$ cat config.mk
export PLATFORM = ihp-sg13g2
export DESIGN_NAME = puf_auth_sequencer_flat
export DESIGN_NICKNAME = d
export VERILOG_FILES = /design/src/rtl/puf_pkg.sv /design/src/rtl/puf_auth_sequencer_if.sv /design/src/rtl/puf_lfsr8.sv /design/src/rtl/puf_auth_sequencer.sv /design/src/flat_wrapper.sv
export SDC_FILE = /design/constraint.sdc
export NUM_CORES = 1
export LEC_CHECK = 0
export BUFFER_PORTS_ARGS = -buffer_cell sg13g2_buf_2
export CORE_MARGIN = 25
export CORE_UTILIZATION = 40
export DETAILED_ROUTE_END_ITERATION = 8
export GPL_ROUTABILITY_DRIVEN = 0
export MAX_ROUTING_LAYER = Metal4
export PLACE_DENSITY = 0.64
export SYNTH_ARGS = -nofsm -noshare
export SYNTH_HDL_FRONTEND = slang
export SYNTH_SLANG_ARGS = --single-unit
$ cat constraint.sdc
create_clock -name clk -period 4.4 [get_ports clk]
set_clock_uncertainty 0.1 [all_clocks]
set_input_delay 0.44 -clock clk [delete_from_list [all_inputs] [get_ports clk]]
set_output_delay 0.44 -clock clk [all_outputs]
set_load 0.02 [all_outputs]
$ cat src/rtl/puf_pkg.sv
// Shared definitions for the PUF authentication sequencer.
//   CHAL_W / RESP_W : challenge and response widths of the arbiter PUF wrapper
//   LFSR_TAPS       : feedback taps of x^8+x^6+x^5+x^4+1 (bits 7,5,4,3)
//   puf_state_e     : sequencer FSM states
//   popcount8       : number of set bits in a byte (0..8)
//   lfsr_next       : one Fibonacci LFSR step, shifting left
package puf_pkg;

  localparam int unsigned CHAL_W = 8;
  localparam int unsigned RESP_W = 8;

  localparam logic [CHAL_W-1:0] LFSR_TAPS = 8'hB8;

  typedef enum logic [1:0] {
    StIdle,
    StSettle,
    StWaitExp,
    StFinish
  } puf_state_e;

  function automatic logic [3:0] popcount8(input logic [7:0] v);
    logic [3:0] n;
    n = '0;
    for (int i = 0; i < 8; i++) begin
      n = n + {3'b000, v[i]};
    end
    return n;
  endfunction

  // Feedback is the XOR of the tapped bits; new bit enters at the LSB.
  function automatic logic [CHAL_W-1:0] lfsr_next(input logic [CHAL_W-1:0] s);
    return {s[CHAL_W-2:0], ^(s & LFSR_TAPS)};
  endfunction

endpackage

$ cat src/rtl/puf_auth_sequencer_if.sv
// Bus bundle between the authentication sequencer and its environment.
//   master : drives start/abort/seed, the PUF response and the expected-response stream
//   slave  : the sequencer; drives the challenge, exp_ready, status and verdict
// HD_W must equal $clog2(8*N_CHAL+1) of the connected sequencer.
interface puf_auth_sequencer_if
  import puf_pkg::*;
#(
  parameter int unsigned HD_W = 8
) ();

  logic              start;
  logic              abort;
  logic [CHAL_W-1:0] seed;
  logic [CHAL_W-1:0] chal_out;
  logic [RESP_W-1:0] resp_in;
  logic              exp_valid;
  logic [RESP_W-1:0] exp_resp;
  logic              exp_ready;
  logic              busy;
  logic              done;
  logic              pass;
  logic [HD_W-1:0]   hd_total;

  modport master (
    output start, abort, seed, resp_in, exp_valid, exp_resp,
    input  chal_out, exp_ready, busy, done, pass, hd_total
  );

  modport slave (
    input  start, abort, seed, resp_in, exp_valid, exp_resp,
    output chal_out, exp_ready, busy, done, pass, hd_total
  );

endinterface

$ cat src/rtl/puf_lfsr8.sv
// 8-bit maximal-length challenge generator.
//   clk, rst_n : clock, asynchronous active-low reset (value resets to 0x00)
//   load       : capture seed; a zero seed is replaced by 0x01 so the LFSR never locks up
//   seed       : initial challenge
//   step       : advance one LFSR step (ignored while load is high)
//   value      : current challenge
module puf_lfsr8
  import puf_pkg::*;
(
  input  logic              clk,
  input  logic              rst_n,
  input  logic              load,
  input  logic [CHAL_W-1:0] seed,
  input  logic              step,
  output logic [CHAL_W-1:0] value
);

  logic [CHAL_W-1:0] value_q;
  logic [CHAL_W-1:0] value_d;

  always_comb begin
    value_d = value_q;
    if (load) begin
      value_d = (seed == '0) ? CHAL_W'(1) : seed;
    end else if (step) begin
      value_d = lfsr_next(value_q);
    end
  end

  always_ff @(posedge clk or negedge rst_n) begin
    if (!rst_n) begin
      value_q <= '0;
    end else begin
      value_q <= value_d;
    end
  end

  assign value = value_q;

endmodule

$ cat src/rtl/puf_auth_sequencer.sv
// PUF authentication sequencer.
// Drives LFSR challenges to the arbiter PUF, waits SETTLE_CYCLES for the arbiter to
// resolve, samples the response, compares it against the enrollment stream and
// accumulates the Hamming distance over N_CHAL challenges, then issues a verdict.
//   clk, rst_n : clock, asynchronous active-low reset
//   bus        : start/abort/seed in; chal_out/resp_in PUF side; exp_valid/exp_resp/exp_ready
//                enrollment stream; busy/done/pass/hd_total status and verdict
module puf_auth_sequencer
  import puf_pkg::*;
#(
  parameter int unsigned N_CHAL        = 16,
  parameter int unsigned SETTLE_CYCLES = 4,
  parameter int unsigned HD_THRESH     = 12
) (
  input logic                  clk,
  input logic                  rst_n,
  puf_auth_sequencer_if.slave  bus
);

  localparam int unsigned HD_W  = $clog2(8 * N_CHAL + 1);
  localparam int unsigned CNT_W = $clog2(SETTLE_CYCLES);
  localparam int unsigned IDX_W = $clog2(N_CHAL);

  localparam logic [CNT_W-1:0] CNT_LAST = CNT_W'(SETTLE_CYCLES - 1);
  localparam logic [IDX_W-1:0] IDX_LAST = IDX_W'(N_CHAL - 1);

  puf_state_e        state_q, state_d;
  logic [CNT_W-1:0]  cnt_q, cnt_d;
  logic [IDX_W-1:0]  idx_q, idx_d;
  logic [HD_W-1:0]   hd_q, hd_d;
  logic [RESP_W-1:0] resp_q, resp_d;
  logic              pass_q, pass_d;
  logic              done_q, done_d;
  logic              lfsr_load;
  logic              lfsr_step;
  logic              exp_hs;
  logic [CHAL_W-1:0] chal;

  assign exp_hs = bus.exp_valid && (state_q == StWaitExp);

  puf_lfsr8 u_lfsr (
    .clk   (clk),
    .rst_n (rst_n),
    .load  (lfsr_load),
    .seed  (bus.seed),
    .step  (lfsr_step),
    .value (chal)
  );

  always_comb begin
    state_d   = state_q;
    cnt_d     = cnt_q;
    idx_d     = idx_q;
    hd_d      = hd_q;
    resp_d    = resp_q;
    pass_d    = pass_q;
    done_d    = 1'b0;
    lfsr_load = 1'b0;
    lfsr_step = 1'b0;

    if (bus.abort) begin
      // Abort beats start in IDLE and any handshake elsewhere; partial hd_total is kept.
      state_d = StIdle;
      if (state_q != StIdle) begin
        pass_d = 1'b0;
      end
    end else begin
      unique case (state_q)
        StIdle: begin
          if (bus.start) begin
            lfsr_load = 1'b1;
            cnt_d     = '0;
            idx_d     = '0;
            hd_d      = '0;
            pass_d    = 1'b0;
            state_d   = StSettle;
          end
        end
        StSettle: begin
          cnt_d = cnt_q + 1'b1;
          if (cnt_q == CNT_LAST) begin
            resp_d  = bus.resp_in;
            state_d = StWaitExp;
          end
        end
        StWaitExp: begin
          if (exp_hs) begin
            hd_d = hd_q + HD_W'(popcount8(resp_q ^ bus.exp_resp));
            if (idx_q == IDX_LAST) begin
              state_d = StFinish;
            end else begin
              idx_d     = idx_q + 1'b1;
              cnt_d     = '0;
              lfsr_step = 1'b1;
              state_d   = StSettle;
            end
          end
        end
        StFinish: begin
          pass_d  = (32'(hd_q) <= HD_THRESH);
          done_d  = 1'b1;
          state_d = StIdle;
        end
        default: begin
          state_d = StIdle;
        end
      endcase
    end
  end

  always_ff @(posedge clk or negedge rst_n) begin
    if (!rst_n) begin
      state_q <= StIdle;
      cnt_q   <= '0;
      idx_q   <= '0;
      hd_q    <= '0;
      resp_q  <= '0;
      pass_q  <= 1'b0;
      done_q  <= 1'b0;
    end else begin
      state_q <= state_d;
      cnt_q   <= cnt_d;
      idx_q   <= idx_d;
      hd_q    <= hd_d;
      resp_q  <= resp_d;
      pass_q  <= pass_d;
      done_q  <= done_d;
    end
  end

  assign bus.chal_out  = chal;
  assign bus.exp_ready = (state_q == StWaitExp);
  assign bus.busy      = (state_q != StIdle);
  assign bus.done      = done_q;
  assign bus.pass      = pass_q;
  assign bus.hd_total  = hd_q;

endmodule
$ cat src/flat_wrapper.sv
// flat-port wrapper written by rule: the top's interface ports become plain ports
module puf_auth_sequencer_flat import puf_pkg::*;
#(
  parameter int unsigned N_CHAL        = 16,
  parameter int unsigned SETTLE_CYCLES = 4,
  parameter int unsigned HD_THRESH     = 12
)
  (clk, rst_n, bus_start, bus_abort, bus_seed, bus_resp_in, bus_exp_valid, bus_exp_resp, bus_chal_out, bus_exp_ready, bus_busy, bus_done, bus_pass, bus_hd_total);
  puf_auth_sequencer_if bus_i ();
  input logic clk;
  input logic rst_n;
  input wire logic [$bits(bus_i.start)-1:0] bus_start;
  input wire logic [$bits(bus_i.abort)-1:0] bus_abort;
  input wire logic [$bits(bus_i.seed)-1:0] bus_seed;
  input wire logic [$bits(bus_i.resp_in)-1:0] bus_resp_in;
  input wire logic [$bits(bus_i.exp_valid)-1:0] bus_exp_valid;
  input wire logic [$bits(bus_i.exp_resp)-1:0] bus_exp_resp;
  output wire logic [$bits(bus_i.chal_out)-1:0] bus_chal_out;
  output wire logic [$bits(bus_i.exp_ready)-1:0] bus_exp_ready;
  output wire logic [$bits(bus_i.busy)-1:0] bus_busy;
  output wire logic [$bits(bus_i.done)-1:0] bus_done;
  output wire logic [$bits(bus_i.pass)-1:0] bus_pass;
  output wire logic [$bits(bus_i.hd_total)-1:0] bus_hd_total;
  assign bus_i.start = bus_start;
  assign bus_i.abort = bus_abort;
  assign bus_i.seed = bus_seed;
  assign bus_i.resp_in = bus_resp_in;
  assign bus_i.exp_valid = bus_exp_valid;
  assign bus_i.exp_resp = bus_exp_resp;
  assign bus_chal_out = bus_i.chal_out;
  assign bus_exp_ready = bus_i.exp_ready;
  assign bus_busy = bus_i.busy;
  assign bus_done = bus_i.done;
  assign bus_pass = bus_i.pass;
  assign bus_hd_total = bus_i.hd_total;
  puf_auth_sequencer #(.N_CHAL(N_CHAL), .SETTLE_CYCLES(SETTLE_CYCLES), .HD_THRESH(HD_THRESH)) u_core (.clk(clk), .rst_n(rst_n), .bus(bus_i));
endmodule
==> impl_metrics.tcl, run 1 <==
set metrics [dict create \
    p_leak_nw 339.6 \
    regToRegStartpoint "u_core.resp_q[1]" \
    syn2layout_area_growth_pct 15.26 \
    min_period_ns 2.540 \
    final_cell_area_mm2 0.004795 \
    synthesis.area_mm2 0.004160 \
    r2r_setup_slack_ns 1.91 \
    crit_path_cell_trace "buf_2, xnor2_1, xor2_1, buf_1, o21ai_1, a221oi_1, a21o_2, nand4_1, a221oi_1, nor2b_1, a21oi_1, mux2_1" \
    reg2reg_to "u_core.bus.hd_total[5]" \
    holdPathStages 2 \
    fin_crit_sh_pct 57.73 \
    post_dp_cell_area_mm2 0.004632 \
    drt-vias-per-instance 6.145 \
    start_util_pct 41.80 \
    critical_path_peak_fanout 8 \
    setup_tns_ns 0 \
    arrival_ns 2.55 \
    io_buffers 48 \
    max-slew-margin-rel_pct 85.78 \
    pin_count 49 \
    maxCapViolations 0 \
    final_cell_mix "buf_2 (48), dfrbpq_1 (34), mux2_1 (31)" \
    p_per_area_mw_per_mm2 225.0 \
    worst-path-buf-inv 2 \
    yosysSeqAreaShare_pct 40.04 \
    hold_path.class "register to register" \
    cpLargestDelayFamily "compound AO/OA/AOI/OAI gates" \
    yosysWarnings 1 \
    post_drt_wl_per_cell_um 24.87 \
    insertion_delay_ns 0.23 \
    hold_end "u_core.idx_q[3]" \
    cp-start-kind "input pin" \
    ant_nets 0 \
    nets 357 \
    grt_pass1_wl_um 13380 \
    die_w_um 152.0 \
    htreeDepth 3 \
    cts.root.buffer_cell "buf_4" \
    drv_slew 0 \
    grt_pass1_vias 2154 \
    setup_viol 0 \
    synth_area_leader_cell "dfrbpq_1" \
    fp.dieH_um 152.0 \
    synth.avg_cell_area_um2 15.82 \
    core_area_mm2 0.009954 \
    crit_top_cell "a221oi_1" \
    rsz0062_at_grt "no" \
    cpMaxStageDelayCell "a221oi_1" \
    layout_commonest_cell "buf_2" \
    critPathKind "input pin to register" \
    grt_usage_pct 6.878 \
    overflow 0 \
    cts-resized-gates 0 \
    cts_setup_buffers 0 \
    yosysUniqueCellTypes 32 \
    final_layout_size_suffix_gt1_share_pct 19.28 \
    die_area_mm2 0.02310 \
    synth_top_area_share_pct 40.04 \
    antenna_found_initial 0 \
    wl_metal2_um 4193 \
    drv_fanout 0 \
    routed_wirelength_um 8256 \
    synthCells 263 \
    wl_metal3_um 3990 \
    clock_sinks 34 \
    clock.fmax_mhz 393.7 \
    syn_nets 292 \
    finalHoldViolations 0 \
    route.detailed.drc 0 \
    first_iter_violations 92 \
    cts_buffers 9 \
    critPathCaptureType "register" \
    path_clk_slew_ns 0.04 \
    worstMarginPinSlew_ns 0.3565 \
    dr_wl_metal4_um 72 \
    max_stage_delay_ns 0.32 \
    vias 2040 \
    vdd_drop_max_mv 2.368 \
    n_tap_cell 0 \
    clk_path_buf_depth 2 \
    grt_start_max_net_pins 9 \
    ys_ff_latch 34 \
    dpl.hpwl_um 6576 \
    hold_buffers 0 \
    synth_area_leaders "dfrbpq_1 (40%), mux2_1 (14%), xnor2_1 (5.9%)" \
    min-delay-start "u_core.idx_q[3]" \
    dr.pass1.iters 5 \
    n_antenna_cell 0 \
    reg2reg_depth 11 \
    required_ns 4.41 \
    status "completed" \
    rows 26 \
    synth-main-ff-cell "dfrbpq_1" \
    cts_tree "done" \
]
layer usage:
layer | vias to the layer above | share of wire [%] | track usage, %
Metal2 | 921 | 51 | 11.83
Metal3 | 17 | 48 | 8.367
Metal5 | - | 0 | -
Metal1 | 1102 | - | -
Metal4 | 0 | 0.87 | 0
cells by family (layout without fill, tap and decap cells):
logic type	Yosys count	in the layout	share of synthesized area, %
AO/OA/AOI/OAI	56	56	13.56
XOR/XNOR	20	20	6.978
buffers and inverters	16	85	2.486
flip-flops	34	34	40.04
multiplexers	32	32	14.00
AND/OR/NAND/NOR	105	105	22.94
flip-flops by register name (all words and copies together) (netlist names):
register,count
u_core.u_lfsr.value,8
u_core.resp_q,8
u_core.cnt_q,2
u_core.bus.hd_total,8
u_core.bus.pass,1
u_core.state_q,2
u_core.idx_q,4
u_core.bus.done,1
cell type report:
cell class / count / area, um^2
Clock inverter: 6 / 32.66
Fill cell: 621 / 5158
Clock buffer: 9 / 130.6
Sequential cell: 34 / 1666
Inverter: 11 / 59.88
Timing Repair Buffer: 59 / 515.3
Multi-Input combinational cell: 213 / 2391
worst register-to-register path, stage delays in order (launching register included):
cell and delay (ns):
dfrbpq_1 0.22, xnor2_1 0.24, xor2_1 0.21, buf_1 0.19, o21ai_1 0.10, a221oi_1 0.32
a21o_2 0.21, nand4_1 0.15, a221oi_1 0.22, nor2b_1 0.13, a21oi_1 0.13, mux2_1 0.18
worst max path at each step:
stage	slack, ns	cells past startpoint	endpoint	start
after floorplan	2.03	10	u_core.bus.hd_total[7]	bus_exp_resp[0]
after global routing	1.64	11	u_core.bus.hd_total[5]	u_core.resp_q[0]
after CTS	1.92	12	u_core.bus.hd_total[5]	bus_exp_resp[0]
after global placement	1.80	12	u_core.bus.hd_total[7]	bus_exp_resp[0]
after detailed placement	1.72	12	u_core.bus.hd_total[7]	bus_exp_resp[0]
final	1.86	12	u_core.bus.hd_total[5]	bus_exp_resp[0]
cell usage after synthesis (all sizes together) (6+ instances only):
master and count:
o21ai 26, dfrbpq 34, nor2 22, and2 10
inv 11, mux2 32, xnor2 17, nand3 11
a221oi 6, nand2b 6, nor3 8, a21oi 18
nand2 21
power by group:
group / switching (mW) / internal, mW / total, mW
sequential: 0.0302 / 0.484 / 0.514
combinational: 0.219 / 0.190 / 0.409
clock: 0.0766 / 0.0789 / 0.156
through the flow:
stage | std cells | setup slack, ns | util [%] | total power [mW] | hold slack, ns
after floorplan | 263 | 2.030 | - | 0.8322 | 0.1702
after global placement | 317 | 1.801 | 46.54 | 0.9207 | 0.1837
after detailed placement | 317 | 1.722 | 46.54 | 0.9289 | 0.1879
after CTS | 332 | 1.919 | 48.18 | 1.086 | 0.1999
after global routing | 332 | 1.636 | 48.18 | 1.148 | 0.2217
final | 332 | 1.860 | 48.18 | 1.079 | 0.1962
No activity file was read; power rests on OpenSTA's default activity.
==> run 2: changes to the inputs <==
- ABC_AREA: not set -> 1
- PLACE_DENSITY: 0.64 -> 0.65
- clock period: 4.4 -> 2.66 ns (I/O delays scaled with it)
==> impl_metrics.tcl, run 2 <==
set metrics [dict create \
    ant_nets 0 \
    required_ns 2.66 \
    core_area_mm2 0.008622 \
    antenna_found_initial 0 \
    rows 24 \
    synthesis.area_mm2 0.003656 \
    start_util_pct 42.40 \
    overflow 0 \
    setup_viol 0 \
    synth_area_leader_cell "dfrbpq_1" \
    vias 1741 \
    worstMarginPinSlew_ns 0.3626 \
    grt_start_max_net_pins 9 \
    first_iter_violations 90 \
    critPathKind "register to register" \
    routed_wirelength_um 7035 \
    pin_count 49 \
    final_cell_mix "buf_2 (48), inv_1 (43), dfrbpq_1 (34)" \
    fp.dieH_um 145.6 \
    grt_pass1_wl_um 11500 \
    synth_common_cells "inv_1 (37), dfrbpq_1 (34), nand2_1 (29), nand3_1 (27), nor2_1 (22)" \
    synth_xor_xnor_area_share_pct 7.146 \
    cts_setup_buffers 0 \
    drv_fanout 0 \
    synth_mux_area_share_pct 3.970 \
    final_layout_size_suffix_gt1_share_pct 22.43 \
    drv_slew 0 \
    final_cell_area_mm2 0.004291 \
    hold_path.class "input pin to register" \
    nets 346 \
    vdd_drop_max_mv 4.402 \
    synth.avg_cell_area_um2 14.45 \
    yosysMostFrequentCell "inv_1" \
    post_dp_cell_area_mm2 0.004128 \
    synth_comb_area_leader "simple AND/OR/NAND/NOR gates" \
    post_drt_wl_per_cell_um 21.92 \
    grt_pass1_vias 1893 \
    die_w_um 145.6 \
    hold_buffers 0 \
    fillerInstances 519 \
    dpl.hpwl_um 5874 \
    yosysSeqAreaShare_pct 45.56 \
    io_buffers 48 \
    synth_compound_area_share_pct 10.97 \
    dr_wl_metal4_um 55 \
    p_per_area_mw_per_mm2 565.9 \
    dr.pass1.iters 4 \
    wl_metal2_um 4073 \
    yosys.area_share.simple_pct 26.05 \
    die_area_mm2 0.02120 \
    clock_sinks 34 \
    fin_crit_sh_pct 86.13 \
    route.detailed.drc 0 \
    clk_path_buf_depth 2 \
    yosysWarnings 1 \
    synthCells 253 \
    insertion_delay_ns 0.22 \
    finalHoldViolations 0 \
    rsz0062_at_grt "no" \
    n_tap_cell 0 \
    status "completed" \
    grt_usage_pct 6.727 \
    clock.fmax_mhz 436.5 \
    max-slew-margin-rel_pct 85.54 \
    yosysUniqueCellTypes 28 \
    layout_commonest_cell "buf_2" \
    drt-vias-per-instance 5.424 \
    min_period_ns 2.291 \
    cts.root.buffer_cell "buf_4" \
    maxCapViolations 0 \
    arrival_ns 2.29 \
    syn2layout_area_growth_pct 17.37 \
    cts_buffers 9 \
    wl_metal3_um 2906 \
    syn_nets 282 \
    p_leak_nw 288.5 \
    htreeDepth 3 \
    cp-start-kind "register" \
    n_antenna_cell 0 \
    cts_tree "done" \
    path_clk_slew_ns 0.04 \
    synth-main-ff-cell "dfrbpq_1" \
    cts-resized-gates 0 \
    fin_util_pct 49.77 \
    setup_tns_ns 0 \
    synth_top_area_share_pct 45.56 \
    synth_area_leaders "dfrbpq_1 (46%), nand3_1 (6.7%), nand2_1 (5.8%)" \
    critical_path_peak_fanout 4 \
    critPathCaptureType "register" \
    ys_ff_latch 34 \
]
run 2: cell types whose count changed after synthesis, sizes merged, moves of 4 or more:
cell	change
a221oi	-5
and2	-8
and3	-4
inv	+27
mux2	-24
nand2	+14
nand3	+16
nand4	-4
o21ai	-7
xnor2	-9
xor2	+7
run 2: final cells by class:
type	instances	area (um^2)	share of cell area, %
clock buffer	9	130.6	3.044
clock inverter	6	32.66	0.7611
inverter	38	208.7	4.863
multi-input combinational	178	1760	41.01
sequential	34	1666	38.82
timing repair buffer	56	493.5	11.50
run 2: power by group:
part / internal [mW] / switching, mW / total (mW)
clock: 0.130 / 0.121 / 0.252
sequential: 0.956 / 0.0819 / 1.04
combinational: 0.470 / 0.668 / 1.14
run 2: worst paths after layout:
path,from,to,slack (ns),cells past startpoint
worst max-delay path,u_core.resp_q[0],u_core.bus.hd_total[7],0.37,20
worst min-delay path,bus_abort,u_core.state_q[1],0.11,2
worst max register to register,u_core.resp_q[0],u_core.bus.hd_total[7],0.37,20
worst min register to register,u_core.idx_q[3],u_core.idx_q[3],0.20,2
max in group asynchronous,rst_n,u_core.bus.done,1.76,3
min in group asynchronous,rst_n,u_core.u_lfsr.value[2],0.19,1
run 2: worst max-delay path, cell delays in order, from the launching register on:
cell,delay [ns]
dfrbpq_1,0.22
xor2_1,0.19
nand2_2,0.08
nand3_1,0.08
nand3_1,0.11
nand3_1,0.08
nand3_1,0.11
a21oi_1,0.14
inv_1,0.05
nand2_1,0.04
xor2_1,0.09
nor2_2,0.11
a21oi_2,0.09
o21ai_1,0.14
nand2_2,0.08
nand2_2,0.04
nand3_1,0.11
nor2b_2,0.12
nand2_2,0.08
nand2b_2,0.04
nor2b_2,0.09
run 2: cell families (layout without fill, tap and decap cells):
logic type | after synthesis | after routing
buffers and inverters | 41 | 109
multiplexers | 8 | 8
AND/OR/NAND/NOR | 110 | 110
AO/OA/AOI/OAI | 42 | 42
flip-flops | 34 | 34
XOR/XNOR | 18 | 18
run 2: stage by stage:
step / setup slack [ns] / instances / power (mW) / hold slack, ns
after detailed placement: 0.2852 / 306 / 2.186 / 0.1901
after CTS: 0.3574 / 321 / 2.449 / 0.09702
after global routing: 0.07735 / 321 / 2.641 / 0.08766
after global placement: 0.3909 / 306 / 2.155 / 0.1923
final: 0.3690 / 321 / 2.428 / 0.1108
after floorplan: 0.5653 / 253 / 1.918 / 0.1725
run 2: metal layers:
layer,global-route usage (%),vias up,part of all wire (%)
Metal1,-,986,-
Metal2,12.80,749,58
Metal3,7.229,6,41
Metal4,0,0,0.78
Metal5,-,-,0
==> run 3: changes to the inputs <==
- BUFFER_PORTS_ARGS: -buffer_cell sg13g2_buf_2 -> not set
- CORE_ASPECT_RATIO: not set -> 0.7
- DONT_BUFFER_PORTS: not set -> 1
- PLACE_DENSITY: 0.65 -> 0.59
- SETUP_SLACK_MARGIN: not set -> 0.2
==> impl_metrics.tcl, run 3 (synthesis gave the netlist of run 2 again) <==
set metrics [dict create \
    critical_path_peak_fanout 4 \
    n_antenna_cell 0 \
    final_layout_size_suffix_gt1_share_pct 10.75 \
    antenna_found_initial 0 \
    required_ns 2.67 \
    rows 20 \
    grt_usage_pct 6.492 \
    dr.pass1.iters 3 \
    worstMarginPinSlew_ns 0.3577 \
    critPathKind "register to register" \
    cts_buffers 9 \
    wl_metal2_um 3386 \
    grt_pass1_vias 1753 \
    arrival_ns 2.23 \
    insertion_delay_ns 0.23 \
    vias 1655 \
    drv_fanout 0 \
    fin_crit_sh_pct 83.43 \
    route.detailed.drc 0 \
    finalHoldViolations 0 \
    setup_tns_ns 0 \
    hold_path.class "input pin to asynchronous set/reset pin" \
    fp.dieH_um 130.0 \
    hold_slack_ns 0.03571 \
    htreeDepth 3 \
    nets 304 \
    routed_wirelength_um 7123 \
    ant_nets 0 \
    status "completed" \
    maxCapViolations 0 \
    top_layer "Metal4" \
    reg2reg_depth 19 \
    wl_metal3_um 3728 \
    post_drt_wl_per_cell_um 25.53 \
    clock_sinks 34 \
    syn2layout_area_growth_pct 7.841 \
    min_period_ns 2.219 \
    final_cell_mix "inv_1 (43), dfrbpq_1 (32), nand2_1 (29)" \
    cts_tree "done" \
    start_util_pct 42.51 \
    clk_path_buf_depth 2 \
    drv_slew 0 \
    die_area_mm2 0.02135 \
    die_w_um 164.3 \
    cts.root.buffer_cell "buf_4" \
    first_iter_violations 80 \
    dpl.hpwl_um 5533 \
    cp-start-kind "register" \
    clock.fmax_mhz 450.6 \
    fillerInstances 525 \
    n_tap_cell 0 \
    setup_viol 0 \
    core_area_mm2 0.008600 \
    layout_commonest_cell "inv_1" \
    grt_start_max_net_pins 35 \
    max-slew-margin-rel_pct 85.74 \
    rsz0062_at_grt "no" \
    grt_pass1_wl_um 11030 \
    io_buffers 0 \
    critPathCaptureType "register" \
    drt-vias-per-instance 5.932 \
    path_clk_slew_ns 0.04 \
    dr_wl_metal4_um 8 \
    overflow 0 \
    pin_count 49 \
]
-- run 3: worst paths after layout --
| check | startpoint | slack (ns) | to |
|---|---|---|---|
| max | u_core.resp_q[1] | 0.44 | u_core.bus.hd_total[7] |
| min | rst_n | 0.04 | u_core.bus.hd_total[2] |
| max in group asynchronous | rst_n | 2.39 | u_core.resp_q[4] |
| max reg2reg | u_core.resp_q[1] | 0.44 | u_core.bus.hd_total[7] |
| min in group clk | bus_abort | 0.04 | u_core.state_q[0] |
| min reg2reg | u_core.idx_q[0] | 0.21 | u_core.idx_q[0] |
-- run 3: cell type report --
cell class / instances / area (um^2) / area share (%)
multi-input cells: 178 / 1782 / 45.19
flip-flops and latches: 34 / 1669 / 42.34
inverters: 38 / 208.7 / 5.292
clock buffers: 9 / 130.6 / 3.313
repair buffers: 14 / 119.8 / 3.037
clock inverters: 6 / 32.66 / 0.8283
-- run 3: critical path, cell delays in order (launching register included) --
cell and delay (ns):
dfrbpq_2 0.20, xnor2_1 0.13, nand2_2 0.06, nand3_1 0.13, nand3_1 0.09, nand3_1 0.13, nand3_1 0.10, nand3_1 0.12
a21oi_2 0.14, nand2_1 0.07, nand3_1 0.08, a21oi_2 0.08, o21ai_1 0.14, nand2_2 0.08, nand2_2 0.04, nand3_1 0.10
nor2b_2 0.11, nand2_2 0.07, nand2b_2 0.03, nor2b_2 0.09
-- run 3: through the flow --
step           util, %  setup WS (ns)  instance area, um^2  cells
2_1_floorplan        -         0.5653                 3656    253
3_3_place_gp     42.68         0.3922                 3671    255
3_5_place_dp     42.68         0.3711                 3671    255
4_1_cts          44.77         0.3767                 3850    271
5_1_grt          45.84         0.2044                 3943    279
6_report         45.84         0.4408                 3943    279
-- run 3: per-layer routing --
layer	vias to the layer above	track usage, %
Metal1	899	-
Metal2	754	9.850
Metal3	2	9.011
Metal4	0	0
Metal5	-	-
-- run 3: timing repair --
item	in CTS	in global routing
setup buffers	0	7
resized for setup	0	6
endpoints found under the hold margin	1	1
hold buffers	1	1
setup endpoints to repair	0	3
Power of run 3 is left out: the tool's default activity adds up to more than one toggle a clock period on the data nets, which glitch-free logic cannot reach.
